### src/rtl/lsu_mem_port.sv
// Load/store port between the RV32I core and a word-wide data memory.
// One request is handled at a time. Loads are sign- or zero-extended.
// Sub-word stores read the word first, merge the new lane into it, then
// write the whole word back. Misaligned, illegal-funct3 and out-of-range
// requests are rejected at accept and never reach the memory.
`timescale 1ns/1ps

module lsu_mem_port #(
    parameter int DATA_WIDTH = 32,
    parameter int ADDR_WIDTH = 32,
    parameter int MEM_DEPTH  = 1024
) (
    input  logic                  clk,
    input  logic                  rst_n,
    input  logic                  req_valid,
    output logic                  req_ready,
    input  logic                  req_we,
    input  logic [2:0]            req_funct3,
    input  logic [ADDR_WIDTH-1:0] req_addr,
    input  logic [DATA_WIDTH-1:0] req_wdata,
    output logic                  rsp_valid,
    output logic [DATA_WIDTH-1:0] rsp_rdata,
    output logic                  rsp_err,
    output logic [ADDR_WIDTH-1:0] mem_address,
    output logic [DATA_WIDTH-1:0] mem_wd,
    output logic                  mem_we,
    input  logic [DATA_WIDTH-1:0] mem_rd
);

    typedef enum logic [1:0] {
        S_IDLE,
        S_ACCESS,
        S_WRITE,
        S_RESP
    } state_t;

    // First word index that lies outside the memory.
    localparam logic [ADDR_WIDTH-3:0] DEPTH_LIM = (ADDR_WIDTH-2)'(MEM_DEPTH);

    state_t                state_q,  state_d;
    logic                  we_q,     we_d;
    logic [2:0]            funct3_q, funct3_d;
    logic [ADDR_WIDTH-1:0] addr_q,   addr_d;
    logic [DATA_WIDTH-1:0] wdata_q,  wdata_d;
    logic                  err_q,    err_d;
    logic [DATA_WIDTH-1:0] data_q,   data_d;

    logic [7:0]            ld_byte;
    logic [15:0]           ld_half;
    logic [DATA_WIDTH-1:0] ld_ext;
    logic [DATA_WIDTH-1:0] wr_word;

    // Reject misaligned accesses, unsupported funct3 codes and word
    // indices beyond the end of the memory.
    function automatic logic req_error(
        input logic                  we,
        input logic [2:0]            f3,
        input logic [ADDR_WIDTH-1:0] addr
    );
        logic bad;
        bad = 1'b0;
        if (we) begin
            case (f3)
                3'd0:    bad = 1'b0;
                3'd1:    bad = addr[0];
                3'd2:    bad = |addr[1:0];
                default: bad = 1'b1;
            endcase
        end else begin
            case (f3)
                3'd0, 3'd4: bad = 1'b0;
                3'd1, 3'd5: bad = addr[0];
                3'd2:       bad = |addr[1:0];
                default:    bad = 1'b1;
            endcase
        end
        if (addr[ADDR_WIDTH-1:2] >= DEPTH_LIM) begin
            bad = 1'b1;
        end
        return bad;
    endfunction

    // Select the byte and halfword lanes of the captured word and extend them.
    always_comb begin
        // NOTE: every signal gets a default before the case, so no latch is inferred.
        ld_byte = 8'h00;
        ld_ext  = data_q;
        case (addr_q[1:0])
            2'd0: ld_byte = data_q[7:0];
            2'd1: ld_byte = data_q[15:8];
            2'd2: ld_byte = data_q[23:16];
            2'd3: ld_byte = data_q[31:24];
            default: ld_byte = 8'h00;
        endcase
        ld_half = addr_q[1] ? data_q[31:16] : data_q[15:0];
        case (funct3_q)
            3'd0:    ld_ext = {{(DATA_WIDTH-8){ld_byte[7]}}, ld_byte};
            3'd4:    ld_ext = {{(DATA_WIDTH-8){1'b0}}, ld_byte};
            3'd1:    ld_ext = {{(DATA_WIDTH-16){ld_half[15]}}, ld_half};
            3'd5:    ld_ext = {{(DATA_WIDTH-16){1'b0}}, ld_half};
            default: ld_ext = data_q;
        endcase
    end

    // Replace the addressed lane of the captured word with the store data.
    always_comb begin
        wr_word = data_q;
        case (funct3_q)
            3'd0: begin
                case (addr_q[1:0])
                    2'd0: wr_word[7:0]   = wdata_q[7:0];
                    2'd1: wr_word[15:8]  = wdata_q[7:0];
                    2'd2: wr_word[23:16] = wdata_q[7:0];
                    2'd3: wr_word[31:24] = wdata_q[7:0];
                    default: wr_word = data_q;
                endcase
            end
            3'd1: begin
                if (addr_q[1]) begin
                    wr_word[31:16] = wdata_q[15:0];
                end else begin
                    wr_word[15:0] = wdata_q[15:0];
                end
            end
            default: wr_word = wdata_q;
        endcase
    end

    // Next-state logic and all port outputs; outputs decode straight from
    // the state, so an asynchronous reset clears them at once.
    always_comb begin
        state_d     = state_q;
        we_d        = we_q;
        funct3_d    = funct3_q;
        addr_d      = addr_q;
        wdata_d     = wdata_q;
        err_d       = err_q;
        data_d      = data_q;
        req_ready   = 1'b0;
        rsp_valid   = 1'b0;
        rsp_rdata   = '0;
        rsp_err     = 1'b0;
        mem_address = '0;
        mem_wd      = '0;
        mem_we      = 1'b0;
        case (state_q)
            S_IDLE: begin
                req_ready = 1'b1;
                if (req_valid) begin
                    we_d     = req_we;
                    funct3_d = req_funct3;
                    addr_d   = req_addr;
                    wdata_d  = req_wdata;
                    err_d    = req_error(req_we, req_funct3, req_addr);
                    state_d  = err_d ? S_RESP : S_ACCESS;
                end
            end
            S_ACCESS: begin
                mem_address = {2'b00, addr_q[ADDR_WIDTH-1:2]};
                data_d      = mem_rd;
                state_d     = we_q ? S_WRITE : S_RESP;
            end
            S_WRITE: begin
                mem_address = {2'b00, addr_q[ADDR_WIDTH-1:2]};
                mem_wd      = wr_word;
                mem_we      = 1'b1;
                state_d     = S_RESP;
            end
            S_RESP: begin
                rsp_valid = 1'b1;
                rsp_err   = err_q;
                rsp_rdata = (we_q || err_q) ? '0 : ld_ext;
                state_d   = S_IDLE;
            end
            default: state_d = S_IDLE;
        endcase
    end

    // State and latched-request registers; reset discards any request.
    always_ff @(posedge clk or negedge rst_n) begin
        if (!rst_n) begin
            state_q  <= S_IDLE;
            we_q     <= 1'b0;
            funct3_q <= 3'd0;
            addr_q   <= '0;
            wdata_q  <= '0;
            err_q    <= 1'b0;
            data_q   <= '0;
        end else begin
            // NOTE: non-blocking assignments so every flop samples pre-edge values.
            state_q  <= state_d;
            we_q     <= we_d;
            funct3_q <= funct3_d;
            addr_q   <= addr_d;
            wdata_q  <= wdata_d;
            err_q    <= err_d;
            data_q   <= data_d;
        end
    end

endmodule
### config.mk
export PLATFORM = asap7
export DESIGN_NAME = lsu_mem_port
export DESIGN_NICKNAME = d
export VERILOG_FILES = /design/src/rtl/lsu_mem_port.sv
export SDC_FILE = /design/constraint.sdc
export NUM_CORES = 1
export LEC_CHECK = 0
export ABC_AREA = 0
export BUFFER_PORTS_ARGS = -buffer_cell BUFx3_ASAP7_75t_R
export CORE_MARGIN = 2
export CORE_UTILIZATION = 50
export CORNER = BC
export CTS_CLUSTER_SIZE = 28
export DETAILED_ROUTE_END_ITERATION = 8
export PLACE_DENSITY = 0.79
export SYNTH_ARGS = -nofsm -noshare
export SYNTH_HDL_FRONTEND = slang
export SYNTH_SLANG_ARGS = --single-unit
### constraint.sdc
# times in ps, capacitances in fF
create_clock -name clk -period 240 [get_ports clk]
set_input_delay 24 -clock clk [delete_from_list [all_inputs] [get_ports clk]]
set_output_delay 24 -clock clk [all_outputs]
set_load 3 [all_outputs]
Yosys cells after proc, flatten, opt, wreduce, memory -nomap -nowiden --
Index checks and enable logic that the tools add are counted.
Operators by class: reductions and logical operators 10, shift-type cells 0, multiplexer cells 28, order comparisons 1, add/sub/neg operators 0, bitwise gates (word level) 0, multiply operators 0, divide/modulo/power cells 0, equality and inequality tests 14
Operators by type and width (number):
- $pmux 32 s4 | 1
- $mux 32 | 3
- $pmux 32 s2 | 1
- $mux 16 | 3
- $mux 8 | 4
- $pmux 8 s4 | 1
- $ge 30x11->1 const B | 1
- $mux 30 | 1
- $eq 3x3->1 const B | 4
- $mux 1 | 9
- $eq 2x2->1 const B | 4
- $pmux 2 s4 | 1
- $reduce_or 2->1 | 4
- $eq 3x1->1 const B | 2
- $logic_not 3->1 | 2
- $pmux 1 s3 | 2
- $eq 2x1->1 const B | 2
- $logic_not 2->1 | 2
- $mux 2 | 2
- $eq 3x2->1 const B | 1
- $ne 2x2->1 const B | 1
- $reduce_and 2->1 | 1
- $logic_or 1x1->1 | 1
Storage, ports and cells: memories kept 0, output and inout bits 100, latch bits 0, logic and storage cells 60, register bits 103, bits in writable memories 0, ROM bits 0

Depth between registers and ports, before layout --
Gate-level depths: netlist (run 1).
word-level depth 10, gate-level depth with buffers 7, mapped depth without buffers 4

Worst setup path before layout (run 1) --
Ideal clock, no wire load.
path type reg-to-output, from register addr_q[0], to output port mem_wd[28], path buffers 2, arrival 172.4 ps, data required time 216.0 ps, setup slack 43.6 ps, cell stages (with the launch flop) 7, cell sequence DFFASRHQNx1 -> BUFx2 -> NOR2x1 -> BUFx3 -> NAND2x1 -> OA211x2 -> OA21x2
On the way: longest elaborated chain between the ends 4
Ends and longest elaborated chain:
- start, declared | RTL line 43 | logic [ADDR_WIDTH-1:0] addr_q, addr_d;
- start signal, assigned | RTL line 194 | addr_q <= addr_d;
- $eq 2x2->1 | RTL line 110 | case (addr_q[1:0])
- $mux 8 | RTL line 110
- $pmux 32 s2 | RTL line 108 | case (funct3_q)
- $mux 32 | RTL line 146 | case (state_q)
- end, declared | RTL line 25 | output logic [DATA_WIDTH-1:0] mem_wd,
Every way passes these cells.

Final worst setup path (run 1) --
from register addr_q[1], to output port rsp_rdata[25]
On the way: longest elaborated chain between the ends 5
Ends and longest elaborated chain:
- $eq 2x2->1 (tied with other cells) | RTL line 88 | case (addr_q[1:0])
- $pmux 8 s4 | RTL line 88
- $pmux 32 s4 (*) | RTL line 96 | case (funct3_q)
- $mux 32 (*) | RTL line 172 | rsp_rdata = (we_q || err_q) ? '0 : ld_ext;
- $mux 32 (*) | RTL line 146
- end, declared | RTL line 22 | output logic [DATA_WIDTH-1:0] rsp_rdata,
Mark *: on every way between the ends. The rest lies on a longest branch, timed or not.

==> results.cfg, run 1 <==
[status]
run_status = complete, but fails checks
violations = negative hold slack, negative setup slack

[timing]
hold_viol = 2
period_needed_ps = 261
finalHoldWorstSlack_ps = -1.34
timing.final.ws_setup_ps = -21.2
fmaxAchievable_mhz = 3830
worst_slew_pin_slew_ps = 190
relSlewSlack = 0.406
rsz0062_at_grt = yes
drv_slew = 0
fin_crit_sh = 1.09
clock_skew_ps = 4.26
setup_viol = 79

[clock_tree]
clkLatencyLatePin_ps = 51
numClockSinks = 103
clock_tree.buffer_depth = 2
cts_buffers = 9
cts_max_level = 3
clkTransAtPathRegs_ps = 25
cts_tree = built
cts_root_buf = BUFx4

[grt]
grt_pass1_wl_um = 4630
grt_pass1_vias = 8301
track_usage = 0.114
grt_max_degree = 57
grt_overflow = 0

[worst_setup_path]
regToRegEndpoint = addr_q[16]
critPathRequiredTime_ps = 216
start_kind = register
path_max_fanout = 11
crit_type = reg2out
r2r-start = state_q[1]
critical_path_arrival_ps = 237
rrSetupSlack_ps = 31
reg2reg_depth = 6
cp-end-kind = output port

[final_layout]
post-route-cell-area_um2 = 144
final_core_util = 0.779
area_growth_syn_to_layout_pct = 52.3
num_antenna_cells = 0
nNetsFinal = 1310
final_cells = 1312
n_fill_cell = 807
drive_above_1_share = 0.530

[place]
placed_area_um2 = 117
place_hpwl_um = 2150
dp_cells = 1072
io_buffers = 200
place_congestion = 0.624
place_ws_ps = 18.3

[floorplan]
die_h_um = 17.7
start_util = 0.511
die-area_um2 = 314
num_rows = 50
io_pins = 203
die_x_um = 17.7
core_um2 = 184

[route]
routed_wl_um = 3270
vias_per_cell = 7.06
drt_drc_violations_left = 0
via_count = 9265
drtAntennaViolNets = 0
drtIter0Drc = 220
drt-pass1-iter-count = 4
wl_per_cell_um = 2.49

[logic_synthesis]
synth_seq_area_share = 0.414
yosysUniqueCellTypes = 33
ys_seq_elements = 103
yosys_warnings = 1
synthCells = 702
synthFlopType = DFFASRHQNx1
synth_area_um2 = 94.3
avgSynthCellArea_um2 = 0.134
ys_async_sr_fraction = 1.00

[pwr]
power-per-cell-area_nw_per_um2 = 38000
leakage_uw = 0.0850
totalPowerFinal_uw = 5450
ir_drop_v = 0.00967

[worst_hold_path]
hold_path.class = in2async

[run]
drv_cap = 0
## cell usage after synthesis, drive strengths merged, types with 2 or more instances
cell type | count | area, µm²
AOI21 | 2 | 0.233
OR4 | 5 | 0.510
INV | 48 | 2.11
AO221 | 12 | 1.75
OR5 | 3 | 0.350
AND2 | 34 | 3.09
AND3 | 13 | 1.14
AOI221 | 6 | 1.22
OR2 | 8 | 0.700
OAI21 | 7 | 0.816
NOR2 | 119 | 10.5
NAND2 | 31 | 2.77
BUF | 60 | 5.32
OA222 | 2 | 0.350
AO21 | 142 | 12.6
OA211 | 45 | 5.25
OR3 | 7 | 0.612
OA21 | 43 | 4.39
DFFASRHQN | 103 | 39.0
OAI22 | 8 | 1.17
## logic make-up after synthesis
group / share of synthesized area
AND/OR/NAND/NOR: 0.211
buffers and inverters: 0.0788
AO/OA/AOI/OAI: 0.296
other: 0.000928
flip-flops: 0.414
## routing by layer
| metal | track usage | up-vias | wire length, µm |
|---|---|---|---|
| M7 | 0 | - | 0 |
| M6 | 0 | 0 | 0 |
| M5 | 0.0410 | 2 | 154 |
| M4 | 0.0502 | 143 | 528 |
| M3 | 0.230 | 952 | 1620 |
| M2 | 0.237 | 4852 | 964 |
| M1 | - | 3316 | - |
## per-stage QoR
stage | TNS (ps) | hold WS (ps)
6_report | -850 | -1.34
5_1_grt | -1556 | 2.48
2_1_floorplan | 0 | 7.10
3_5_place_dp | 0 | 38.0
3_3_place_gp | 0 | 37.9
4_1_cts | -764 | 3.70
## sequential cells by signal, indices dropped and copies added (netlist names)
signal and count:
addr_q 32, data_q 32, wdata_q 32, funct3_q 3
state_q 2, err_q 1, we_q 1
## power breakdown
group	leakage (µW)	internal (µW)	switching (µW)
registers	0.0118	1080	364
logic	0.0715	1860	1710
clock network	0.00175	192	245
## worst max-delay path by stage
stage / from / to / slack, ps / cells past startpoint
after floorplan: addr_q[0] / mem_wd[28] / 44 / 6
after global placement: addr_q[1] / mem_wd[24] / 22 / 5
after detailed placement: addr_q[1] / mem_wd[27] / 18 / 5
after CTS: addr_q[1] / rsp_rdata[25] / -21 / 6
after global routing: addr_q[1] / rsp_rdata[25] / -29 / 6
final: addr_q[1] / rsp_rdata[25] / -21 / 6
## worst max-delay path: stages, from the launching register on
cell	delay [ps]
DFFASRHQNx1	51
BUFx10	23
NAND2x1	8
OA211x2	31
OA211x2	34
AO21x2	23
BUFx6f	13
## repair_timing
| action | 4_1_cts | 5_1_grt |
|---|---|---|
| gates resized for setup | 71 | 72 |
| hold endpoints to repair | 131 | 0 |
| setup buffers | 22 | 6 |
| hold buffers | 182 | 0 |
| cloned | 9 | 5 |
| endpoints found under the setup margin | 90 | 94 |
| pin swaps | 8 | 14 |
## layout make-up
type | count | area, µm² | area share
tie cells | 105 | 4.59 | 0.0320
clock inverters | 4 | 1.09 | 0.00761
flip-flops and latches | 103 | 39.0 | 0.272
inverters | 48 | 2.25 | 0.0156
repair buffers | 445 | 42.0 | 0.293
multi-input cells | 493 | 49.9 | 0.348
clock buffers | 12 | 1.62 | 0.0113
repair inverters | 2 | 0.146 | 0.00102
well taps | 100 | 2.92 | 0.0203
## cells in the final DEF (no fill, tap or decap), types with 4 or more instances in the layout
cell	n
AO21x2	11
AO221x1	12
OAI22x1	8
BUFx2	184
BUFx4	9
NOR2x2	20
AND2x4	5
BUFx6f	85
OR4x1	4
AND2x2	29
OA21x2	43
AND3x1	8
OAI21x1	7
BUFx3	171
NAND2x1	29
AO21x1	131
DFFASRHQNx1	103
OR3x1	6
OR2x2	7
BUFx12f	4
OA211x2	47
AOI221x1	6
INVx1	45
NOR2x1	100
TIEHIx1	103
(Power assumes the default switching activity.)
==> inputs of run 2 (changes only) <==
- CORE_UTILIZATION: 50 -> 35
- PLACE_DENSITY: 0.79 -> default
==> results.cfg, run 2 (synthesis gave the netlist of run 1 again) <==
[pwr]
power_switching_uw = 2320
power-per-cell-area_nw_per_um2 = 37400
leakage_uw = 0.0857
share_clk_of_total_power = 0.070
switching_share = 0.429
ir_drop_v = 0.0150
totalPowerFinal_uw = 5410
cellInternalPower_uw = 3090
seq_power_share = 0.267
comb_power_share = 0.663

[timing]
period_needed_ps = 264
timing.final.ws_setup_ps = -23.9
rsz0062_at_grt = yes
fin_setup_tns_ps = -886
fin_crit_sh = 1.10
hold_viol = 0
worst_slew_pin_slew_ps = 132
relSlewSlack = 0.587
clock_skew_ps = 4.06
fmaxAchievable_mhz = 3790
drv_slew = 0
setup_viol = 76

[final_layout]
final_core_util = 0.547
final_cell_mix = 185 x BUFx2, 180 x BUFx3, 132 x AO21x1
area_growth_syn_to_layout_pct = 53.6
num_antenna_cells = 0
post-route-cell-area_um2 = 145
nNetsFinal = 1318
drive_above_1_share = 0.534
layout_commonest_cell = BUFx2
largest_registers = addr_q: 32 flops, data_q: 32 flops, wdata_q: 32 flops

[floorplan]
num_rows = 60
io_pins = 203
die_h_um = 20.4
start_util = 0.356
core_um2 = 265
die_x_um = 20.4
die-area_um2 = 417

[place]
place_ws_ps = 18.5
place_hpwl_um = 2330
place_congestion = 0.567
placed_area_um2 = 118
io_buffers = 200

[route]
dr_wl_m4_um = 368
drt-pass1-iter-count = 3
drtIter0Drc = 221
drt_drc_violations_left = 0
vias_per_cell = 6.66
wl_per_cell_um = 2.42
m3_length_um = 1570
wl_m2_um = 1170
via_count = 8927
drtAntennaViolNets = 0
routed_wl_um = 3240

[worst_setup_path]
rrSetupSlack_ps = 48
critPathRequiredTime_ps = 216
start_kind = register
cp-end-kind = output port
crit_type = reg2out
critical_path_arrival_ps = 240
regToRegEndpoint = wdata_q[3]
path_max_fanout = 11
reg2reg_depth = 6
r2r-start = state_q[0]

[clock_tree]
clock_tree.buffer_depth = 2
numClockSinks = 103
clkLatencyLatePin_ps = 52
clkTransAtPathRegs_ps = 24
cts_root_buf = BUFx4
cts_tree = built
cts_max_level = 3
cts_buffers = 9

[grt]
grt_pass1_vias = 8210
grt_pass1_wl_um = 4690
grt_overflow = 0
grt_max_degree = 48
track_usage = 0.0893

[status]
run_status = complete, but fails checks
violations = negative setup slack

[worst_hold_path]
hold_path.class = in2async

[run]
drv_cap = 0
## run 2: worst max path at each step
stage                     cells after the start             to  slack (ps)  startpoint
final                                         6  rsp_rdata[26]         -24   addr_q[1]
after global placement                        6  rsp_rdata[28]          19   addr_q[1]
after detailed placement                      6  rsp_rdata[29]          19   addr_q[1]
after floorplan                               6     mem_wd[28]          44   addr_q[0]
after CTS                                     6  rsp_rdata[29]         -23   addr_q[1]
after global routing                          6  rsp_rdata[26]         -32   addr_q[1]
## run 2: power by group through the flow
| stage | Combinational, µW | Sequential (µW) | Clock, µW |
|---|---|---|---|
| finish | 3590 | 1450 | 376 |
| global route | 3720 | 1460 | 398 |
| CTS | 3170 | 1420 | 380 |
| detailed placement | 2820 | 1460 | 0 |
| global placement | 2810 | 1470 | 0 |
| floorplan | 2200 | 1380 | 0 |
## run 2: through the flow
| stage | cells | hold slack (ps) |
|---|---|---|
| 6_report | 1340 | 2.45 |
| 5_1_grt | 1340 | 1.57 |
| 4_1_cts | 1318 | 2.13 |
| 3_5_place_dp | 1095 | 38.0 |
| 3_3_place_gp | 1095 | 37.9 |
| 2_1_floorplan | 805 | 7.10 |
## run 2: critical path, cell delays in order (launching register included)
cell and delay, ps:
DFFASRHQNx1 51, BUFx10 22, NAND2x1 9, OA211x2 30, OA211x2 34, AO21x2 24, BUFx6f 13
## run 2: final cells by class
type                            instances  area, µm²
Clock buffer                            9      0.919
Clock inverter                          7       1.34
Fill cell                            1399        120
Inverter                               48       2.25
Multi-Input combinational cell        494       50.4
Sequential cell                       103       39.0
Tap cell                              120       3.50
Tie cell                              105       4.59
Timing Repair Buffer                  454       42.9
## run 2: timing repair
action / CTS / global route
cloned: 7 / 5
resized for setup: 65 / 79
hold buffers: 183 / 0
setup buffers: 17 / 19
pin swaps: 12 / 11
endpoints found under the hold margin: 149 / 0
setup endpoints to repair: 94 / 87
## run 2: routing by layer
metal	global-route usage	up-vias	share of wire
M7	0	-	0
M6	0	0	0
M5	0.0241	0	0.040
M4	0.0375	106	0.11
M3	0.180	561	0.49
M2	0.194	4927	0.36
M1	-	3333	-
==> inputs of run 3 (changes only) <==
- clock period: 240 -> 285 ps (I/O delays scaled with it)
==> results.cfg, run 3 (synthesis gave the netlist of run 1 again) <==
[status]
run_status = complete, no violations

[pwr]
leakage_uw = 0.0736
ir_drop_v = 0.0130
power-per-cell-area_nw_per_um2 = 30000
totalPowerFinal_uw = 4040

[clock_tree]
cts_tree = built
cts_buffers = 9
cts_root_buf = BUFx4
clkTransAtPathRegs_ps = 26
numClockSinks = 103
cts_max_level = 3
clkLatencyLatePin_ps = 51
clock_tree.buffer_depth = 2

[run]
drv_cap = 0

[worst_setup_path]
critPathMaxStageDelay_ps = 63
path_max_fanout = 32
cp_top_family = flip-flops
start_kind = register
path_cells = INVx1, AND2x4, OA211x2, BUFx3
slowest_stage = DFFASRHQNx1
cp-end-kind = output port
critPathRequiredTime_ps = 257
critical_path_arrival_ps = 249
crit_type = reg2out
cp.buffers_inverters = 2

[final_layout]
layout_commonest_cell = BUFx3
nNetsFinal = 1276
drive_above_1_share = 0.496
num_antenna_cells = 0
area_growth_syn_to_layout_pct = 42.7
largest_registers = addr_q: 32 flops, data_q: 32 flops, wdata_q: 32 flops
final_cells = 1298
final_cell_mix = 222 x BUFx3, 181 x BUFx2, 132 x AO21x1

[floorplan]
die_x_um = 20.4
die-area_um2 = 417
core_um2 = 265
io_pins = 203
start_util = 0.356
num_rows = 60
die_h_um = 20.4

[timing]
worst_slew_pin_slew_ps = 170
clock_skew_ps = 3.27
fmaxAchievable_mhz = 3600
setup_viol = 0
relSlewSlack = 0.468
rsz0062_at_grt = no
fin_crit_sh = 0.973
period_needed_ps = 277
hold_viol = 0
drv_slew = 0

[grt]
grt_overflow = 0
grt_pass1_vias = 7913
grt_max_degree = 57
grt_pass1_wl_um = 4530
track_usage = 0.0861

[place]
io_buffers = 200
dp_cells = 1083
place_hpwl_um = 2330
place_congestion = 0.580

[route]
routed_wl_um = 3110
drt-pass1-iter-count = 4
drtIter0Drc = 197
wl_per_cell_um = 2.39
drt_drc_violations_left = 0
via_count = 8678
vias_per_cell = 6.69
drtAntennaViolNets = 0

[worst_hold_path]
hold_path.class = in2reg
run 3: cell types whose count changed in the layout (fill, tap and decap cells not counted), moves of 4 or more:
| cell | previous run | this run |
|---|---|---|
| NOR2x2 | 25 | 2 |
| INVx4 | 5 | 1 |
| BUFx2 | 185 | 181 |
| NOR2x1 | 95 | 117 |
| BUFx12f | 6 | 0 |
| BUFx6f | 80 | 8 |
| BUFx3 | 180 | 222 |
run 3: power breakdown:
group / leakage [µW] / total, µW / switching, µW / internal, µW
registers: 0.0118 / 1200 / 287 / 913
clock network: 0.00139 / 335 / 232 / 103
logic: 0.0604 / 2500 / 1280 / 1230
total: 0.0736 / 4040 / 1800 / 2240
run 3: per-stage QoR:
step,setup TNS [ps],area (µm²),setup WS [ps],hold slack (ps),utilization
floorplan,0,98.8,84.1,11.6,-
global placement,0,116,46.8,42.4,0.439
detailed placement,0,116,45.3,42.5,0.439
CTS,-3.02,133,-1.02,0.970,0.502
global route,0,135,1.22,0.684,0.508
finish,0,135,7.60,4.39,0.508
run 3: layer usage:
layer	wire length, µm	track usage	vias to the layer above
M1	-	-	3246
M2	1120	0.184	4749
M3	1470	0.172	567
M4	366	0.0397	116
M5	146	0.0249	0
M6	0	0	0
M7	0	0	-
run 3: layout make-up:
cell class | count | area, µm²
timing repair buffer | 415 | 34.3
clock buffer | 9 | 0.919
tap | 120 | 3.50
multi-input combinational | 491 | 48.3
clock inverter | 7 | 1.85
fill | 1497 | 130
tie | 105 | 4.59
sequential | 103 | 39.0
inverter | 48 | 2.16
run 3: timing repair:
item | in CTS | in global routing
setup buffers | 5 | 9
hold endpoints to repair | 116 | 3
pin swaps | 1 | 2
gates cloned | 1 | 3
hold buffers | 179 | 2
resized for setup | 5 | 4
setup endpoints to repair | 79 | 58
run 3: worst register-to-register path, delay by kind of cell (launching register included):
family	cells	stage delay [ps]
compound gates	1	13
buf+inv	2	87
flops	1	63
simple gates	2	49
run 3: path summary, 6_finish.rpt:
kind | to | start | slack (ps) | cells after the start
setup / recovery | mem_wd[2] | state_q[1] | 8 | 4
hold / removal | data_q[23] | mem_rd[23] | 4 | 3
setup reg to reg | wdata_q[17] | state_q[1] | 61 | 5
hold reg to reg | state_q[0] | we_q | 50 | 1
max in group asynchronous | addr_q[17] | rst_n | 153 | 4
min in group asynchronous | data_q[25] | rst_n | 8 | 3
